### src/rtl/cpu_alu_seq_pkg.sv
// Shared opcode map, FSM encodings and flag payload for the sequential ALU.
package cpu_alu_seq_pkg;

    localparam int unsigned OP_ADD     = 0;
    localparam int unsigned OP_SUB     = 1;
    localparam int unsigned OP_AND     = 2;
    localparam int unsigned OP_OR      = 3;
    localparam int unsigned OP_XOR     = 4;
    localparam int unsigned OP_PASS_A  = 5;
    localparam int unsigned OP_PASS_B  = 6;
    localparam int unsigned OP_SHL     = 7;
    localparam int unsigned OP_SHR     = 8;
    localparam int unsigned OP_INC     = 9;
    localparam int unsigned OP_DEC     = 10;
    localparam int unsigned OP_ADC     = 11;
    localparam int unsigned OP_SBC     = 12;
    localparam int unsigned OP_ROL     = 13;
    localparam int unsigned OP_ROR     = 14;
    localparam int unsigned OP_MUL     = 15;
    localparam int unsigned OP_DIVU    = 16;
    localparam int unsigned OP_MOVE_XA = 17;
    localparam int unsigned OP_MOVE_AX = 18;

    localparam logic [0:0] ST_IDLE = 1'b0;
    localparam logic [0:0] ST_ITER = 1'b1;

    localparam logic MODE_MUL = 1'b0;
    localparam logic MODE_DIV = 1'b1;

    typedef struct packed {
        logic z;
        logic c;
        logic v;
        logic n;
    } alu_flags_t;

endpackage

### src/rtl/cpu_alu_iter.sv
// Iterative datapath: unsigned shift-add multiply or restoring divide, one step per clock.
module cpu_alu_iter
    import cpu_alu_seq_pkg::*;
#(
    parameter int unsigned WIDTH = 8
) (
    input  logic             clk_i,
    input  logic             rst_i,
    input  logic             load_i,
    input  logic             mode_i,
    input  logic [WIDTH-1:0] a_i,
    input  logic [WIDTH-1:0] b_i,
    output logic [WIDTH-1:0] lo_c,
    output logic [WIDTH-1:0] hi_c,
    output logic             last_c
);
    localparam int unsigned CNT_W = $clog2(WIDTH + 1);

    logic [WIDTH-1:0] r_lo;
    logic [WIDTH-1:0] r_hi;
    logic [WIDTH-1:0] r_b;
    logic             r_mode;
    logic [CNT_W-1:0] r_cnt;

    logic [WIDTH:0]   w_mul_sum;
    logic [WIDTH:0]   w_div_shift;
    logic             w_div_ge;
    logic [WIDTH-1:0] w_div_sub;

    // lo/hi are the values after the step taken on the coming edge
    always_comb begin
        w_mul_sum   = {1'b0, r_hi} + (r_lo[0] ? {1'b0, r_b} : '0);
        w_div_shift = {r_hi, r_lo[WIDTH-1]};
        w_div_ge    = w_div_shift >= {1'b0, r_b};
        w_div_sub   = WIDTH'(w_div_shift - {1'b0, r_b});
        if (r_mode == MODE_DIV) begin
            hi_c = w_div_ge ? w_div_sub : w_div_shift[WIDTH-1:0];
            lo_c = {r_lo[WIDTH-2:0], w_div_ge};
        end else begin
            hi_c = w_mul_sum[WIDTH:1];
            lo_c = {w_mul_sum[0], r_lo[WIDTH-1:1]};
        end
    end

    assign last_c = (r_cnt == CNT_W'(1));

    always_ff @(posedge clk_i) begin
        if (rst_i) begin
            r_lo   <= '0;
            r_hi   <= '0;
            r_b    <= '0;
            r_mode <= MODE_MUL;
            r_cnt  <= '0;
        end else if (load_i) begin
            r_lo   <= a_i;
            r_hi   <= '0;
            r_b    <= b_i;
            r_mode <= mode_i;
            r_cnt  <= CNT_W'(WIDTH);
        end else if (r_cnt != '0) begin
            r_lo   <= lo_c;
            r_hi   <= hi_c;
            r_cnt  <= r_cnt - CNT_W'(1);
        end
    end

endmodule

### src/rtl/cpu_alu_seq.sv
// Registered ALU with start/busy/done handshake; MUL and DIVU run on cpu_alu_iter.
module cpu_alu_seq
    import cpu_alu_seq_pkg::*;
#(
    parameter int unsigned WIDTH = 8,
    parameter int unsigned OP_W  = 5
) (
    input  logic             clk_i,
    input  logic             rst_i,
    input  logic             start_i,
    input  logic [OP_W-1:0]  operation_i,
    input  logic [WIDTH-1:0] a_i,
    input  logic [WIDTH-1:0] b_i,
    input  logic             carry_i,
    output logic [WIDTH-1:0] y_o,
    output logic [WIDTH-1:0] y_hi_o,
    output logic             z_o,
    output logic             c_o,
    output logic             v_o,
    output logic             n_o,
    output logic             busy_o,
    output logic             done_o
);
    localparam int unsigned W1  = WIDTH + 1;
    localparam int unsigned MSB = WIDTH - 1;

    logic [0:0]       r_state, w_state_nxt;
    logic [WIDTH-1:0] r_y, w_y_nxt, r_yhi, w_yhi_nxt;
    alu_flags_t       r_flags, w_flags_nxt;
    logic             r_busy, w_busy_nxt, r_done, w_done_nxt, r_is_div, w_is_div_nxt;

    logic             w_is_mul, w_is_div, w_iter_load, w_last;
    logic [WIDTH-1:0] w_iter_lo, w_iter_hi;
    logic             w_add_cin, w_sub_bin, w_v_add, w_v_sub;
    logic [WIDTH:0]   w_add, w_sub, w_inc, w_dec;
    logic [WIDTH-1:0] w_alu_y;
    logic             w_alu_c, w_alu_v;

    assign w_is_mul  = (operation_i == OP_W'(OP_MUL));
    assign w_is_div  = (operation_i == OP_W'(OP_DIVU));
    assign w_add_cin = (operation_i == OP_W'(OP_ADC)) & carry_i;
    assign w_sub_bin = (operation_i == OP_W'(OP_SBC)) & carry_i;

    // Wide sums: bit WIDTH is carry out (or borrow for the subtract forms)
    assign w_add = {1'b0, a_i} + {1'b0, b_i} + W1'(w_add_cin);
    assign w_sub = {1'b0, a_i} - {1'b0, b_i} - W1'(w_sub_bin);
    assign w_inc = {1'b0, a_i} + W1'(1);
    assign w_dec = {1'b0, a_i} - W1'(1);
    assign w_v_add = (a_i[MSB] == b_i[MSB]) && (w_add[MSB] != a_i[MSB]);
    assign w_v_sub = (a_i[MSB] != b_i[MSB]) && (w_sub[MSB] != a_i[MSB]);

    always_comb begin
        w_alu_y = '0;
        w_alu_c = 1'b0;
        w_alu_v = 1'b0;
        case (operation_i)
            OP_W'(OP_ADD), OP_W'(OP_ADC): begin
                w_alu_y = w_add[MSB:0];
                w_alu_c = w_add[WIDTH];
                w_alu_v = w_v_add;
            end
            OP_W'(OP_SUB), OP_W'(OP_SBC): begin
                w_alu_y = w_sub[MSB:0];
                w_alu_c = w_sub[WIDTH];
                w_alu_v = w_v_sub;
            end
            OP_W'(OP_AND): w_alu_y = a_i & b_i;
            OP_W'(OP_OR):  w_alu_y = a_i | b_i;
            OP_W'(OP_XOR): w_alu_y = a_i ^ b_i;
            OP_W'(OP_PASS_A), OP_W'(OP_MOVE_XA): w_alu_y = a_i;
            OP_W'(OP_PASS_B), OP_W'(OP_MOVE_AX): w_alu_y = b_i;
            OP_W'(OP_SHL): begin
                w_alu_y = {a_i[MSB-1:0], 1'b0};
                w_alu_c = a_i[MSB];
            end
            OP_W'(OP_SHR): begin
                w_alu_y = {1'b0, a_i[MSB:1]};
                w_alu_c = a_i[0];
            end
            OP_W'(OP_INC): begin
                w_alu_y = w_inc[MSB:0];
                w_alu_c = w_inc[WIDTH];
            end
            OP_W'(OP_DEC): begin
                w_alu_y = w_dec[MSB:0];
                w_alu_c = w_dec[WIDTH];
            end
            OP_W'(OP_ROL): begin
                w_alu_y = {a_i[MSB-1:0], carry_i};
                w_alu_c = a_i[MSB];
            end
            OP_W'(OP_ROR): begin
                w_alu_y = {carry_i, a_i[MSB:1]};
                w_alu_c = a_i[0];
            end
            default: ;
        endcase
    end

    cpu_alu_iter #(.WIDTH(WIDTH)) u_iter (
        .clk_i  (clk_i),
        .rst_i  (rst_i),
        .load_i (w_iter_load),
        .mode_i (w_is_div ? MODE_DIV : MODE_MUL),
        .a_i    (a_i),
        .b_i    (b_i),
        .lo_c   (w_iter_lo),
        .hi_c   (w_iter_hi),
        .last_c (w_last)
    );

    // Handshake FSM and result/flag next-state
    always_comb begin
        w_state_nxt  = r_state;
        w_y_nxt      = r_y;
        w_yhi_nxt    = r_yhi;
        w_flags_nxt  = r_flags;
        w_busy_nxt   = r_busy;
        w_done_nxt   = 1'b0;
        w_is_div_nxt = r_is_div;
        w_iter_load  = 1'b0;
        case (r_state)
            ST_IDLE: begin
                if (start_i) begin
                    if (w_is_mul || (w_is_div && (b_i != '0))) begin
                        w_iter_load  = 1'b1;
                        w_is_div_nxt = w_is_div;
                        w_busy_nxt   = 1'b1;
                        w_state_nxt  = ST_ITER;
                    end else if (w_is_div) begin
                        w_y_nxt     = '1;
                        w_yhi_nxt   = a_i;
                        w_flags_nxt = '{z: 1'b0, c: 1'b0, v: 1'b1, n: 1'b1};
                        w_done_nxt  = 1'b1;
                    end else begin
                        w_y_nxt     = w_alu_y;
                        w_yhi_nxt   = '0;
                        w_flags_nxt = '{z: (w_alu_y == '0), c: w_alu_c, v: w_alu_v, n: w_alu_y[MSB]};
                        w_done_nxt  = 1'b1;
                    end
                end
            end
            ST_ITER: begin
                if (w_last) begin
                    w_y_nxt     = w_iter_lo;
                    w_yhi_nxt   = w_iter_hi;
                    w_done_nxt  = 1'b1;
                    w_busy_nxt  = 1'b0;
                    w_state_nxt = ST_IDLE;
                    if (r_is_div) begin
                        w_flags_nxt = '{z: (w_iter_lo == '0), c: 1'b0, v: 1'b0, n: w_iter_lo[MSB]};
                    end else begin
                        w_flags_nxt = '{z: (w_iter_lo == '0) && (w_iter_hi == '0),
                                        c: (w_iter_hi != '0), v: (w_iter_hi != '0),
                                        n: w_iter_hi[MSB]};
                    end
                end
            end
            default: w_state_nxt = ST_IDLE;
        endcase
    end

    always_ff @(posedge clk_i) begin
        if (rst_i) begin
            r_state  <= ST_IDLE;
            r_y      <= '0;
            r_yhi    <= '0;
            r_flags  <= '0;
            r_busy   <= 1'b0;
            r_done   <= 1'b0;
            r_is_div <= 1'b0;
        end else begin
            r_state  <= w_state_nxt;
            r_y      <= w_y_nxt;
            r_yhi    <= w_yhi_nxt;
            r_flags  <= w_flags_nxt;
            r_busy   <= w_busy_nxt;
            r_done   <= w_done_nxt;
            r_is_div <= w_is_div_nxt;
        end
    end

    assign y_o    = r_y;
    assign y_hi_o = r_yhi;
    assign z_o    = r_flags.z;
    assign c_o    = r_flags.c;
    assign v_o    = r_flags.v;
    assign n_o    = r_flags.n;
    assign busy_o = r_busy;
    assign done_o = r_done;

endmodule

### config.mk
export PLATFORM = ihp-sg13g2
export DESIGN_NAME = cpu_alu_seq
export DESIGN_NICKNAME = d
export VERILOG_FILES = /design/src/rtl/cpu_alu_seq_pkg.sv /design/src/rtl/cpu_alu_iter.sv /design/src/rtl/cpu_alu_seq.sv
export SDC_FILE = /design/constraint.sdc
export NUM_CORES = 1
export LEC_CHECK = 0
export ABC_AREA = 1
export BUFFER_PORTS_ARGS = -buffer_cell sg13g2_buf_2
export CORE_MARGIN = 20
export CORE_UTILIZATION = 45
export DETAILED_ROUTE_END_ITERATION = 8
export PLACE_DENSITY = 0.64
export SYNTH_ARGS = -nofsm -noshare
export SYNTH_HDL_FRONTEND = slang
export SYNTH_SLANG_ARGS = --single-unit
### constraint.sdc
create_clock -name clk_i -period 2.7 [get_ports clk_i]
set_input_delay 0.405 -clock clk_i [delete_from_list [all_inputs] [get_ports clk_i]]
set_output_delay 0.405 -clock clk_i [all_outputs]
set_load 0.05 [all_outputs]
# Yosys cells after proc, flatten, opt, wreduce, memory -nomap -nowiden
# Cells that the tools add are included.
[totals] reg_bits=53
[classes] addsub=9 n_lt_le_gt_ge=1 eq_ne=27 n_mux=41 n_bitwise=6 reduce_logical=23
[ops] operator="$mux W8" n=14
[ops] operator="$pmux W8 S13" n=1
[ops] operator="$eq A5 B4 Y1 const B" n=8
[ops] operator="$pmux W8 S2" n=2
[ops] operator="$mux W4" n=7
[ops] operator="$logic_not A8 Y1" n=3
[ops] operator="$eq A5 B3 Y1 const B" n=4
[ops] operator="$add A8 B8 Y9" n=2
[ops] operator="$reduce_bool A8 Y1" n=2
[ops] operator="$eq A5 B5 Y1 const B" n=3
[ops] operator="$reduce_or A2 Y1" n=7
[ops] operator="$mux W1" n=11
[ops] operator="$eq A5 B2 Y1 const B" n=2
[ops] operator="$add A8 B1 Y9 const B" n=1
[ops] operator="$add A9 B1 Y9" n=1
[ops] operator="$ge A9 B8 Y1" n=1
[ops] operator="$reduce_and A3 Y1" n=3
[ops] operator="$sub A8 B1 Y9 const B" n=1
[ops] operator="$sub A8 B8 Y9" n=1
[ops] operator="$sub A9 B1 Y9" n=1
[ops] operator="$and A8 B8 Y8" n=1
[ops] operator="$or A8 B8 Y8" n=1
[ops] operator="$pmux W1 S2" n=4
[ops] operator="$pmux W4 S2" n=1
[ops] operator="17 further kinds" n=25

# Longest topological paths before layout
# Gate-level depths: netlist of the first run.
[logic_depth] word_depth=10 depth_mapped=25

# Hierarchy
# A second synthesis of the first run with hierarchy kept.
[unflattened] cells_unflattened=785 area_unflattened_um2=9027.7
[by_module_without_submodules] module="cpu_alu_seq" instances=1 cells_per_inst=496 area_each_um2=5353.8
[by_module_without_submodules] module="cpu_alu_iter" instances=1 cells_per_inst=289 area_each_um2=3673.9

# Worst setup path after synthesis of the first run
# OpenSTA, ideal clock, no wires.
[synth_timing] path_kind="in2reg" from="input port operation_i[3]" to="register r_flags (netlist bit v_o)" setup_time_ns=0.118 t_arrival_ns=1.791 required_time_ns=2.582 setup_slack_ns=0.791 stages=20 path_buffers=0 path_cell_list="nand2_1 -> inv_8 -> nand3_1 -> o21ai_1 -> nor2_1 -> a21oi_2 -> nand2_2 -> nand2_2 -> nand2_2 -> nand2_2 -> nand2_2 -> nand2_2 -> nand2_2 -> nand2_2 -> nand3_1 -> nand3_1 -> nand3_1 -> a21oi_2 -> nand2_2 -> nand2_2"
[synth_via] elab_chain_len=10 elab_cells_between_ends=25 classes_between="add/sub (2); eq/ne (8); mux (5); bitwise (2); reduce/logical (8)"
[synth_lines] item="start: declaration" line="cpu_alu_seq.sv:11" text="input logic [OP_W-1:0] operation_i,"
[synth_lines] item="$eq A5 B4 Y1 (on tied branches)" line="cpu_alu_seq.sv:42, cpu_alu_seq.sv:56, cpu_alu_seq.sv:41"
[synth_lines] item="$and A1 B1 Y1 (on tied branches)" line="cpu_alu_seq.sv:42, cpu_alu_seq.sv:41"
[synth_lines] item="$sub A9 B1 Y9 / $add A9 B1 Y9 (equally long branches)" line="cpu_alu_seq.sv:46, cpu_alu_seq.sv:45"
[synth_lines] item="$ne A1 B1 Y1 (on tied branches)" line="cpu_alu_seq.sv:50, cpu_alu_seq.sv:49"
[synth_lines] item="$logic_and A1 B1 Y1 (on tied branches)" line="cpu_alu_seq.sv:50, cpu_alu_seq.sv:49"
[synth_lines] item="$pmux W1 S2" line="cpu_alu_seq.sv:56" text="case (operation_i)"
[synth_lines] item="$mux W4" line="cpu_alu_seq.sv:130" text="end else if (w_is_div) begin"
[synth_lines] item="$mux W4" line="cpu_alu_seq.sv:125" text="if (w_is_mul || (w_is_div && (b_i != '0))) begin"
[synth_lines] item="$mux W4" line="cpu_alu_seq.sv:124" text="if (start_i) begin"
[synth_lines] item="$pmux W4 S2" line="cpu_alu_seq.sv:122" text="case (r_state)"
[synth_lines] item="end signal: assignment" line="cpu_alu_seq.sv:176" text="r_flags <= w_flags_nxt;"
[synth_lines] item="end: declaration" line="cpu_alu_seq.sv:29" text="alu_flags_t r_flags, w_flags_nxt;"
# Several ways; a longest one is shown, not always the timed one. The select of a mux whose other input is x is not followed.
# A chain may end at the register's enable or synchronous reset.

# Worst setup path after layout of the first run
[layout_timing] from="register u_iter.r_b[0]" to="register r_flags (netlist bit v_o)"
[layout_via] elab_chain_len=7 elab_cells_between_ends=10 classes_between="add/sub (2); order compare (1); mux (6); reduce/logical (1)"
[layout_lines] item="start: declaration" line="cpu_alu_iter.sv:21" text="logic [WIDTH-1:0] r_b;"
[layout_lines] item="start signal: assignment" line="cpu_alu_iter.sv:57" text="r_b <= b_i;"
[layout_lines] item="$mux W8 (tied with other cells)" line="cpu_alu_iter.sv:32" text="w_mul_sum = {1'b0, r_hi} + (r_lo[0] ? {1'b0, r_b} : '0);"
[layout_lines] item="$add A8 B8 Y9 / $mux W8 (equally long branches)" line="cpu_alu_iter.sv:32, cpu_alu_iter.sv:37"
[layout_lines] item="$mux W8 *" line="cpu_alu_iter.sv:36" text="if (r_mode == MODE_DIV) begin"
[layout_lines] item="$reduce_bool A8 Y1 *" line="cpu_alu_seq.sv:154" text="c: (w_iter_hi != '0), v: (w_iter_hi != '0),"
[layout_lines] item="$mux W4 *" line="cpu_alu_seq.sv:150" text="if (r_is_div) begin"
[layout_lines] item="$mux W4 *" line="cpu_alu_seq.sv:144" text="if (w_last) begin"
[layout_lines] item="$pmux W4 S2 *" line="cpu_alu_seq.sv:122"
# Every way passes the cells marked *; elsewhere a longest branch is shown, timed or not. The select of a mux whose other input is x is not followed.

==> results of run 1 <==
worst register-to-register path, stage by stage (launching register included):
cell      delay [ps]
dfrbpq_1         240
inv_2             50
nor2_2            60
o21ai_1          100
nand2_1           60
nand2_2           70
nand2_2           40
nand2_2           60
nand2_1           50
nand2_2           70
nand2_2           50
nand3_1          110
nand3_1           80
nand3_1          200
buf_1            180
nand3_1           60
nand2_1           60
nor2b_2           80
nand2_1           70
nor2_1           120
nand2_2           80
nand2_2           50
nand2_2           80
nand2_2           50
nand2_2           40
state kept, by name (all words and copies together) (netlist names), 4 cells and up:
register / flops
u_iter.r_b: 8
u_iter.r_hi: 8
u_iter.r_lo: 8
y_hi_o: 8
y_o: 8
u_iter.r_cnt: 4
worst paths after layout:
path | from | endpoint | slack (ps) | depth (start not counted)
worst max-delay path | u_iter.r_b[0] | v_o | 490 | 24
worst min-delay path | y_hi_o[6] | y_hi_o[6] | 300 | 2
worst max register to register | u_iter.r_b[0] | v_o | 490 | 24
worst min register to register | y_hi_o[6] | y_hi_o[6] | 300 | 2
cell families (layout without fill, tap and decap cells):
group                  count (synthesis)  count (layout)
buffers and inverters                146             200
AO/OA/AOI/OAI                        190             190
XOR/XNOR                              22              22
other                                  1              52
flip-flops                            52              52
AND/OR/NAND/NOR                      370             370
metrics by stage:
stage / util / instances / setup slack [ps]
floorplan: - / 832 / 791
global placement: 0.500 / 873 / 457
detailed placement: 0.500 / 873 / 403
CTS: 0.512 / 886 / 478
global route: 0.512 / 886 / 214
finish: 0.512 / 886 / 494
routing by layer:
metal   routed length (um)  GRT usage  vias to the layer above
Metal4                 834   0.000957                        0
Metal2               11400      0.234                     2368
Metal5                   0          0                        -
Metal1                   -          -                     2755
Metal3                8140      0.117                      141
cell type report:
| class | count | area [um^2] | share of cell area |
|---|---|---|---|
| tie | 52 | 377 | 0.0387 |
| clock buffer | 9 | 212 | 0.0217 |
| clock inverter | 4 | 21.8 | 0.00223 |
| inverter | 110 | 639 | 0.0654 |
| sequential | 52 | 2550 | 0.261 |
| multi-input combinational | 582 | 5320 | 0.545 |
| timing repair buffer | 77 | 642 | 0.0658 |
layout by cell type, fill, tap and decap left out, types with 3 or more instances in the layout:
cell type / instances
buf_8: 9
nand4_1: 7
nand3_1: 56
nor2b_2: 5
nor2_2: 6
nand2_1: 118
tiehi: 52
nor2b_1: 15
nor4_1: 5
a21oi_1: 80
nand3b_1: 5
nor2_1: 72
a21o_1: 4
xor2_1: 7
a221oi_1: 3
dfrbpq_1: 52
buf_1: 31
nor3_1: 13
o21ai_1: 77
a22oi_1: 21
nand2_2: 45
a21oi_2: 5
inv_2: 9
xnor2_1: 15
nand2b_1: 18
inv_1: 102
buf_2: 46
power by group through the flow:
stage	Sequential, uW	Clock (uW)	Combinational, uW
2_1_floorplan	1220	0	568
3_3_place_gp	1220	0	688
3_5_place_dp	1220	0	707
4_1_cts	1210	454	711
5_1_grt	1220	481	803
6_report	1210	442	715
==> load_flow_metrics.sql, run 1 <==
INSERT INTO impl_metrics (metric_group, metric, value, unit) VALUES
('worst_setup_path', 'arr_time_crit_path', '2260', 'ps'),
('finish', 'fill_cells', '1228', ''),
('floorplan', 'placement_rows', '36', ''),
('logic_synthesis', 'postSynthCellCount', '781', ''),
('floorplan', 'floorplan.die.height', '181', 'um'),
('power', 'swShare', '0.306', ''),
('timing', 'report.final.hold_viol_count', '0', ''),
('job', 'max_cap_viol_count', '0', ''),
('timing', 'slew_viols_final', '0', ''),
('timing', 'tightestPinTransition', '323', 'ps'),
('outcome', 'status', 'completed', ''),
('place', 'globalplace.congestion', '0.484', ''),
('finish', 'layout_cell_share_with_drive_strength_beyond_1', '0.147', ''),
('clock_tree', 'cts_h_tree_depth', '3', ''),
('power', 'power.combinational.fraction', '0.302', ''),
('timing', 'timing.slew.headroom', '0.871', ''),
('timing', 'layout_worst_path_cycle_share', '0.817', ''),
('logic_synthesis', 'postSynthAreaPerCell', '11.4', 'um^2'),
('route', 'initialDrtViolationCount', '336', ''),
('global_routing', 'grt_max_degree', '9', ''),
('power', 'p_clk_frac', '0.187', ''),
('floorplan', 'initial_utilization', '0.467', ''),
('logic_synthesis', 'main_combinational_cell_family_by_area_after_synthesis', 'simple AND/OR/NAND/NOR gates', ''),
('worst_setup_path', 'crit_path_cell_trace', 'inv_2 > nor2_2 > o21ai_1 > nand2_1 > nand2_2 > nand2_2 > nand2_2 > nand2_1 > nand2_2 > nand2_2 > nand3_1 > nand3_1 > nand3_1 > buf_1 > nand3_1 > nand2_1 > nor2b_2 > nand2_1 > nor2_1 > nand2_2 > nand2_2 > nand2_2 > nand2_2 > nand2_2', ''),
('worst_setup_path', 'critical_path_class', 'flop to flop', ''),
('worst_setup_path', 'cp_top_family', 'simple AND/OR/NAND/NOR gates', ''),
('finish', 'antenna_cells_inserted', '0', ''),
('logic_synthesis', 'synth.cell_area', '8910', 'um^2'),
('clock_tree', 'cts_post_setup_buffers_inserted', '0', ''),
('timing', 'clock_skew', '3.99', 'ps'),
('clock_tree', 'cts_root_buf', 'buf_8', ''),
('power', 'cell_internal_pwr', '1640', 'uW'),
('worst_setup_path', 'worstPathMaxFanout', '6', ''),
('place', 'portBuffers', '46', ''),
('power', 'post-layout-total-power', '2370', 'uW'),
('global_routing', 'grt_pass1_wl', '32.6', 'mm'),
('power', 'power_density', '242', 'nW/um^2'),
('logic_synthesis', 'synth_ff_type', 'dfrbpq_1', ''),
('logic_synthesis', 'synth.top_cells.by_area', 'dfrbpq_1, nand2_1, a21oi_1, o21ai_1, inv_1', ''),
('logic_synthesis', 'ys_top_cells_by_count', 'nand2_1, inv_1, a21oi_1', ''),
('finish', 'final_net_count', '909', ''),
('global_routing', 'grt.overflow.total', '0', ''),
('clock_tree', 'clock_path_buffers', '2', ''),
('route', 'detailroute.via_count', '5264', ''),
('worst_setup_path', 'timing.critical_path.buf_inv', '2', ''),
('finish', 'design_area', '9760', 'um^2'),
('timing', 'drv_fanout', '0', ''),
('floorplan', 'design.die.area', '32600', 'um^2'),
('place', 'detailedPlacementHpwl', '17.2', 'mm'),
('floorplan', 'tapCellCount', '0', ''),
('clock_tree', 'post_cts_resized', '0', ''),
('global_routing', 'vias_in_the_first_global_route', '5120', ''),
('min_path', 'timing.hold.worst.class', 'flop to flop', ''),
('logic_synthesis', 'synth-seq-cells', '52', ''),
('clock_tree', 'cts_bufs_inserted', '9', ''),
('route', 'post_drt_via_cell_ratio', '5.94', ''),
('timing', 'hold-worst-slack', '297', 'ps'),
('worst_setup_path', 'end_kind', 'flop', ''),
('clock_tree', 'tritoncts', 'done', ''),
('floorplan', 'core_area', '19100', 'um^2'),
('global_routing', 'track_usage', '0.0845', ''),
('worst_setup_path', 'critical_path.most_common_cell', 'nand2_2', ''),
('route', 'detail_route.wl_per_cell', '23.0', 'um'),
('worst_setup_path', 'cp.required', '2760', 'ps'),
('route', 'drt_drc_violations_left', '0', ''),
('timing', 'grt_setup_unrepaired', 'false', ''),
('floorplan', 'die_width', '181', 'um'),
('timing', 'achievable-frequency', '453', 'MHz'),
('logic_synthesis', 'yosysMostFrequentCell', 'nand2_1', ''),
('clock_tree', 'insertion_delay', '170', 'ps'),
('worst_setup_path', 'cp_max_stage_cell', 'dfrbpq_1', '');
Power figures use the tool's default switching activity.
==> run 2: changes to the inputs <==
- PLACE_DENSITY: 0.64 -> 0.67
- clock period: 2.7 -> 2 ns (I/O delays scaled with it)
==> run 2 against run 1 <==
  * Combinational power is 61% higher
  * Register-to-register slack worse by 430 ps
  * Hold slack worse by 5.6 ps
  * Routed wire length is 6.7% higher
  * Clock skew hardly changed
  * Via count is 8.2% higher
==> load_flow_metrics.sql, run 2 (synthesis results as in run 1) <==
INSERT INTO impl_metrics (metric_group, metric, value, unit) VALUES
('global_routing', 'vias_in_the_first_global_route', '5424', ''),
('timing', 'timing.final.crit_period', '1930', 'ps'),
('timing', 'report.final.hold_viol_count', '0', ''),
('finish', 'layout_cell_share_with_drive_strength_beyond_1', '0.195', ''),
('global_routing', 'grt_pass1_wl', '33.7', 'mm'),
('route', 'detailroute.via_count', '5698', ''),
('worst_setup_path', 'critical_path.most_common_cell', 'nand2_2', ''),
('timing', 'hold-worst-slack', '291', 'ps'),
('timing', 'drv_fanout', '0', ''),
('clock_tree', 'clock_path_buffers', '2', ''),
('global_routing', 'track_usage', '0.0871', ''),
('route', 'antenna_left', '0', ''),
('power', 'power.static_leakage', '0.567', 'uW'),
('min_path', 'timing.hold.worst.class', 'flop to flop', ''),
('route', 'drt_pre_antenna_iters', '5', ''),
('finish', 'antenna_cells_inserted', '0', ''),
('clock_tree', 'tritoncts', 'done', ''),
('worst_setup_path', 'critical_path_class', 'flop to flop', ''),
('worst_setup_path', 'cp_top_family', 'simple AND/OR/NAND/NOR gates', ''),
('place', 'placedCellCount', '924', ''),
('worst_setup_path', 'cp.required', '2060', 'ps'),
('place', 'globalplace.congestion', '0.493', ''),
('floorplan', 'tapCellCount', '0', ''),
('floorplan', 'design.die.area', '32600', 'um^2'),
('floorplan', 'die_width', '181', 'um'),
('global_routing', 'grt_max_degree', '9', ''),
('route', 'detail_route.wl_per_cell', '22.6', 'um'),
('worst_setup_path', 'end_kind', 'flop', ''),
('finish', 'most_common_cell_after_layout_fill_and_taps_aside', 'inv_1', ''),
('timing', 'layout_worst_path_cycle_share', '0.967', ''),
('floorplan', 'initial_utilization', '0.467', ''),
('clock_tree', 'insertion_delay', '180', 'ps'),
('timing', 'tightestPinTransition', '334', 'ps'),
('timing', 'grt_setup_unrepaired', 'true', ''),
('clock_tree', 'clock_sinks', '52', ''),
('finish', 'fill_cells', '1204', ''),
('worst_setup_path', 'cp_max_stage_cell', 'dfrbpq_2', ''),
('place', 'portBuffers', '46', ''),
('finish', 'area.growth.synth_to_final', '18.4', '%'),
('timing', 'final.setup.tns', '0', 'ps'),
('clock_tree', 'clk_transition_reported_paths', '30', 'ps'),
('worst_setup_path', 'timing.critical_path.buf_inv', '3', ''),
('floorplan', 'num_io_pins', '47', ''),
('clock_tree', 'cts_bufs_inserted', '9', ''),
('floorplan', 'core_area', '19100', 'um^2'),
('route', 'post_drt_via_cell_ratio', '5.91', ''),
('timing', 'achievable-frequency', '517', 'MHz'),
('timing', 'setup-violations-final', '0', ''),
('place', 'detailedPlacementHpwl', '18.0', 'mm'),
('timing', 'clock_skew', '4.14', 'ps'),
('worst_setup_path', 'cpPeakStageDelay', '200', 'ps'),
('worst_setup_path', 'arr_time_crit_path', '2000', 'ps'),
('power', 'power_density', '321', 'nW/um^2'),
('timing', 'timing.slew.headroom', '0.867', ''),
('finish', 'final_net_count', '987', ''),
('route', 'initialDrtViolationCount', '341', ''),
('job', 'max_cap_viol_count', '0', ''),
('global_routing', 'antenna_found_initial', '0', ''),
('finish', 'finalNonFillerCells', '964', ''),
('route', 'totalWireLength', '21.8', 'mm'),
('route', 'drt_drc_violations_left', '0', ''),
('clock_tree', 'cts_root_buf', 'buf_8', ''),
('outcome', 'status', 'completed', ''),
('finish', 'mostFrequentLayoutCells', 'inv_1, nand2_1, buf_1, o21ai_1, a21oi_1', ''),
('clock_tree', 'cts_h_tree_depth', '3', ''),
('global_routing', 'grt.overflow.total', '0', ''),
('worst_setup_path', 'timing.critical_path.from_type', 'flop', ''),
('timing', 'slew_viols_final', '0', ''),
('power', 'post-layout-total-power', '3390', 'uW'),
('worst_setup_path', 'worstPathMaxFanout', '4', ''),
('finish', 'final_util', '0.553', ''),
('floorplan', 'floorplan.die.height', '181', 'um'),
('floorplan', 'placement_rows', '36', ''),
('power', 'vdd.ir_drop.worst', '6460', 'uV');
run 2: tightest hold or removal path: cells and delay by family (launching register included):
family           cells  cell delay [ps]
flip-flops           1              180
AND/OR/NAND/NOR      1               40
AO/OA/AOI/OAI        1               40
run 2: area by class of cell:
type                       count  area, um^2  share of cell area
clock buffer                   9         212              0.0201
clock inverter                 4        21.8             0.00206
inverter                     110         646              0.0612
multi-input combinational    582        5460               0.517
sequential                    52        2560               0.243
tie                           52         377              0.0358
timing repair buffer         155        1280               0.121
run 2: report_power, final:
group	total, uW	internal [uW]	switching (uW)
Combinational	1150	423	729
Sequential	1630	1560	69.1
Clock	608	338	270
Total	3390	2320	1070
run 2: per-stage QoR:
stage | setup slack [ps] | area (um^2)
detailed placement | -55.8 | 9910
global route | -85.1 | 10500
floorplan | 196 | 9280
global placement | 23.8 | 9910
finish | 66.4 | 10500
CTS | 6.92 | 10200
run 2: repair_timing:
item | in CTS | in global routing
endpoints found under the setup margin | 3 | 18
pin swaps | 1 | 18
gates resized for setup | 1 | 54
setup buffers | 1 | 26
hold buffers | 0 | 0
run 2: worst paths after layout:
kind	startpoint	end	slack (ps)	depth (start not counted)
max	u_iter.r_b[1]	c_o	70	26
min	y_hi_o[7]	y_hi_o[7]	290	2
max reg2reg	u_iter.r_b[1]	c_o	70	26
min reg2reg	y_hi_o[7]	y_hi_o[7]	290	2
run 2: metal layers:
metal	global-route usage	up-vias	wire length, um
Metal3	0.124	219	8660
Metal4	0.000957	0	1110
Metal5	0	-	0
Metal2	0.237	2575	12000
Metal1	-	2904	-
==> run 3: changes to the inputs <==
- CELL_PAD_IN_SITES_DETAIL_PLACEMENT: not set -> 1
- CELL_PAD_IN_SITES_GLOBAL_PLACEMENT: not set -> 2
- CORE_UTILIZATION: 45 -> 33
- PLACE_DENSITY: 0.67 -> 0.79
==> run 3 against run 2 <==
  * Non-clock buffer count up 24
  * Sequential power about the same
  * Design area increased by 1.9%
  * Setup slack worse by 41 ps
  * Routed wire length grew 18%
  * Final cell count is 2.5% higher
  * Combinational power grew 11%
  * Clock power grew 1%
  * First-iteration DRC count is 19% lower
  * Global-route usage is 0.73 points lower
  * Critical path depth down 8
  * Clock-buffer cell count is the same
==> load_flow_metrics.sql, run 3 (synthesis results as in run 1) <==
INSERT INTO impl_metrics (metric_group, metric, value, unit) VALUES
('outcome', 'status', 'completed', ''),
('route', 'drt_drc_violations_left', '0', ''),
('floorplan', 'design.die.area', '41700', 'um^2'),
('floorplan', 'num_io_pins', '47', ''),
('floorplan', 'initial_utilization', '0.343', ''),
('timing', 'drv_fanout', '0', ''),
('timing', 'slew_viols_final', '0', ''),
('route', 'detail_route.wl_per_cell', '26.1', 'um'),
('floorplan', 'tapCellCount', '0', ''),
('timing', 'report.final.hold_viol_count', '0', ''),
('place', 'post-place-ws', '-98.1', 'ps'),
('worst_setup_path', 'timing.critical_path.from_type', 'input pin', ''),
('timing', 'clock_skew', '7.84', 'ps'),
('clock_tree', 'clock_sinks', '52', ''),
('route', 'initialDrtViolationCount', '275', ''),
('finish', 'most_common_cell_after_layout_fill_and_taps_aside', 'buf_1', ''),
('timing', 'tightestPinTransition', '267', 'ps'),
('global_routing', 'grt_max_degree', '9', ''),
('floorplan', 'placement_rows', '42', ''),
('place', 'placedCellCount', '954', ''),
('timing', 'achievable-frequency', '507', 'MHz'),
('route', 'detailroute.via_count', '5778', ''),
('power', 'sequentialPowerShare', '0.462', ''),
('worst_setup_path', 'cp-startpoint', 'operation_i[4]', ''),
('worst_setup_path', 'regToRegStartpoint', 'u_iter.r_b[1]', ''),
('worst_setup_path', 'end_kind', 'flop', ''),
('clock_tree', 'cts_hold_buffers', '0', ''),
('finish', 'finalNonFillerCells', '988', ''),
('finish', 'final_net_count', '1011', ''),
('min_path', 'worst_hold_startpoint', 'rst_i', ''),
('finish', 'antenna_cells_inserted', '0', ''),
('power', 'cell_internal_pwr', '2390', 'uW'),
('power', 'swShare', '0.323', ''),
('global_routing', 'grt.overflow.total', '0', ''),
('timing', 'timing.final.ws_setup', '25.9', 'ps'),
('worst_setup_path', 'critical_path_class', 'input pin to flop', ''),
('timing', 'timing.final.crit_period', '1970', 'ps'),
('place', 'portBuffers', '46', ''),
('global_routing', 'vias_in_the_first_global_route', '5825', ''),
('global_routing', 'antenna_found_initial', '0', ''),
('timing', 'grt_setup_unrepaired', 'true', ''),
('floorplan', 'core_area', '26000', 'um^2'),
('route', 'totalWireLength', '25.8', 'mm'),
('power', 'power.static_leakage', '0.881', 'uW'),
('clock_tree', 'clk_transition_reported_paths', '30', 'ps'),
('power', 'p_clk_frac', '0.175', ''),
('route', 'antenna_left', '0', ''),
('floorplan', 'floorplan.die.height', '204', 'um'),
('finish', 'mostFrequentLayoutCells', 'buf_1, inv_1, nand2_1, o21ai_1, a21oi_1', ''),
('power', 'power.combinational.fraction', '0.364', ''),
('clock_tree', 'cts_root_buf', 'buf_8', ''),
('finish', 'layout_cell_share_with_drive_strength_beyond_1', '0.182', ''),
('place', 'globalplace.congestion', '0.505', ''),
('clock_tree', 'cts_bufs_inserted', '9', ''),
('timing', 'setup-violations-final', '0', ''),
('global_routing', 'track_usage', '0.0798', ''),
('route', 'drt_pre_antenna_iters', '4', ''),
('clock_tree', 'tritoncts', 'done', ''),
('clock_tree', 'cts_h_tree_depth', '3', ''),
('route', 'post_drt_via_cell_ratio', '5.85', ''),
('floorplan', 'die_width', '204', 'um'),
('clock_tree', 'insertion_delay', '180', 'ps'),
('clock_tree', 'clock_path_buffers', '2', ''),
('job', 'max_cap_viol_count', '0', ''),
('timing', 'layout_worst_path_cycle_share', '0.987', ''),
('power', 'post-layout-total-power', '3530', 'uW'),
('power', 'vdd.ir_drop.worst', '7110', 'uV'),
('worst_setup_path', 'cp.required', '2060', 'ps'),
('power', 'power_density', '328', 'nW/um^2'),
('worst_setup_path', 'worstPathMaxFanout', '4', ''),
('min_path', 'timing.hold.worst.class', 'input pin to flop', ''),
('global_routing', 'grt_pass1_wl', '38.9', 'mm'),
('timing', 'hold-worst-slack', '276', 'ps'),
('place', 'detailedPlacementHpwl', '21.5', 'mm'),
('power', 'netSwitchingPower', '1140', 'uW'),
('worst_setup_path', 'arr_time_crit_path', '2030', 'ps'),
('finish', 'area.growth.synth_to_final', '20.7', '%'),
('timing', 'timing.slew.headroom', '0.893', '');
==> run 3: repair_timing <==
action,in CTS,in global routing
setup buffers,0,22
gates resized for setup,0,42
setup endpoints to repair,0,18
hold endpoints to repair,0,0
==> run 3: worst max-delay path, stage by stage <==
cell      delay, ps
buf_2            80
inv_2            40
nand3_1         110
nor3_2          170
buf_1           110
buf_1            70
buf_1            60
buf_1            60
buf_1            80
o21ai_1          60
a21oi_1         230
and2_1          150
nand3b_1         80
nor2_1           70
nand2b_1         80
nor2_1           80
a21oi_1         110
a21oi_2          80
==> run 3: cell type report <==
class | instances | area [um^2]
multi-input cells | 582 | 5450
tie cells | 52 | 377
repair buffers | 179 | 1500
clock buffers | 9 | 212
flip-flops and latches | 52 | 2550
fillers | 2106 | 15200
clock inverters | 4 | 21.8
inverters | 110 | 639
==> run 3: power by group through the flow <==
| stage | Combinational, uW | Sequential, uW | Clock, uW |
|---|---|---|---|
| after global placement | 1110 | 1640 | 0 |
| after global routing | 1420 | 1640 | 664 |
| after detailed placement | 1140 | 1640 | 0 |
| after CTS | 1150 | 1630 | 630 |
| after floorplan | 766 | 1640 | 0 |
| final | 1280 | 1630 | 616 |
==> run 3: per-layer routing <==
layer   global-route usage  routed length, um
Metal2               0.213              14600
Metal3               0.117              10300
Metal4            0.000845                880
Metal5                   0                 21
==> run 3: through the flow <==
step	TNS (ps)	util	cell area [um^2]
2_1_floorplan	0	-	9280
3_3_place_gp	-53.7	0.391	10200
3_5_place_dp	-419	0.391	10200
4_1_cts	0	0.400	10400
5_1_grt	-657	0.414	10800
6_report	0	0.414	10800
==> run 3: path summary, 6_finish.rpt <==
kind,depth (start not counted),to,slack (ps)
worst max-delay path,18,z_o,30
worst min-delay path,2,y_o[6],280
worst min register to register,2,y_hi_o[0],300
worst max register to register,21,z_o,70
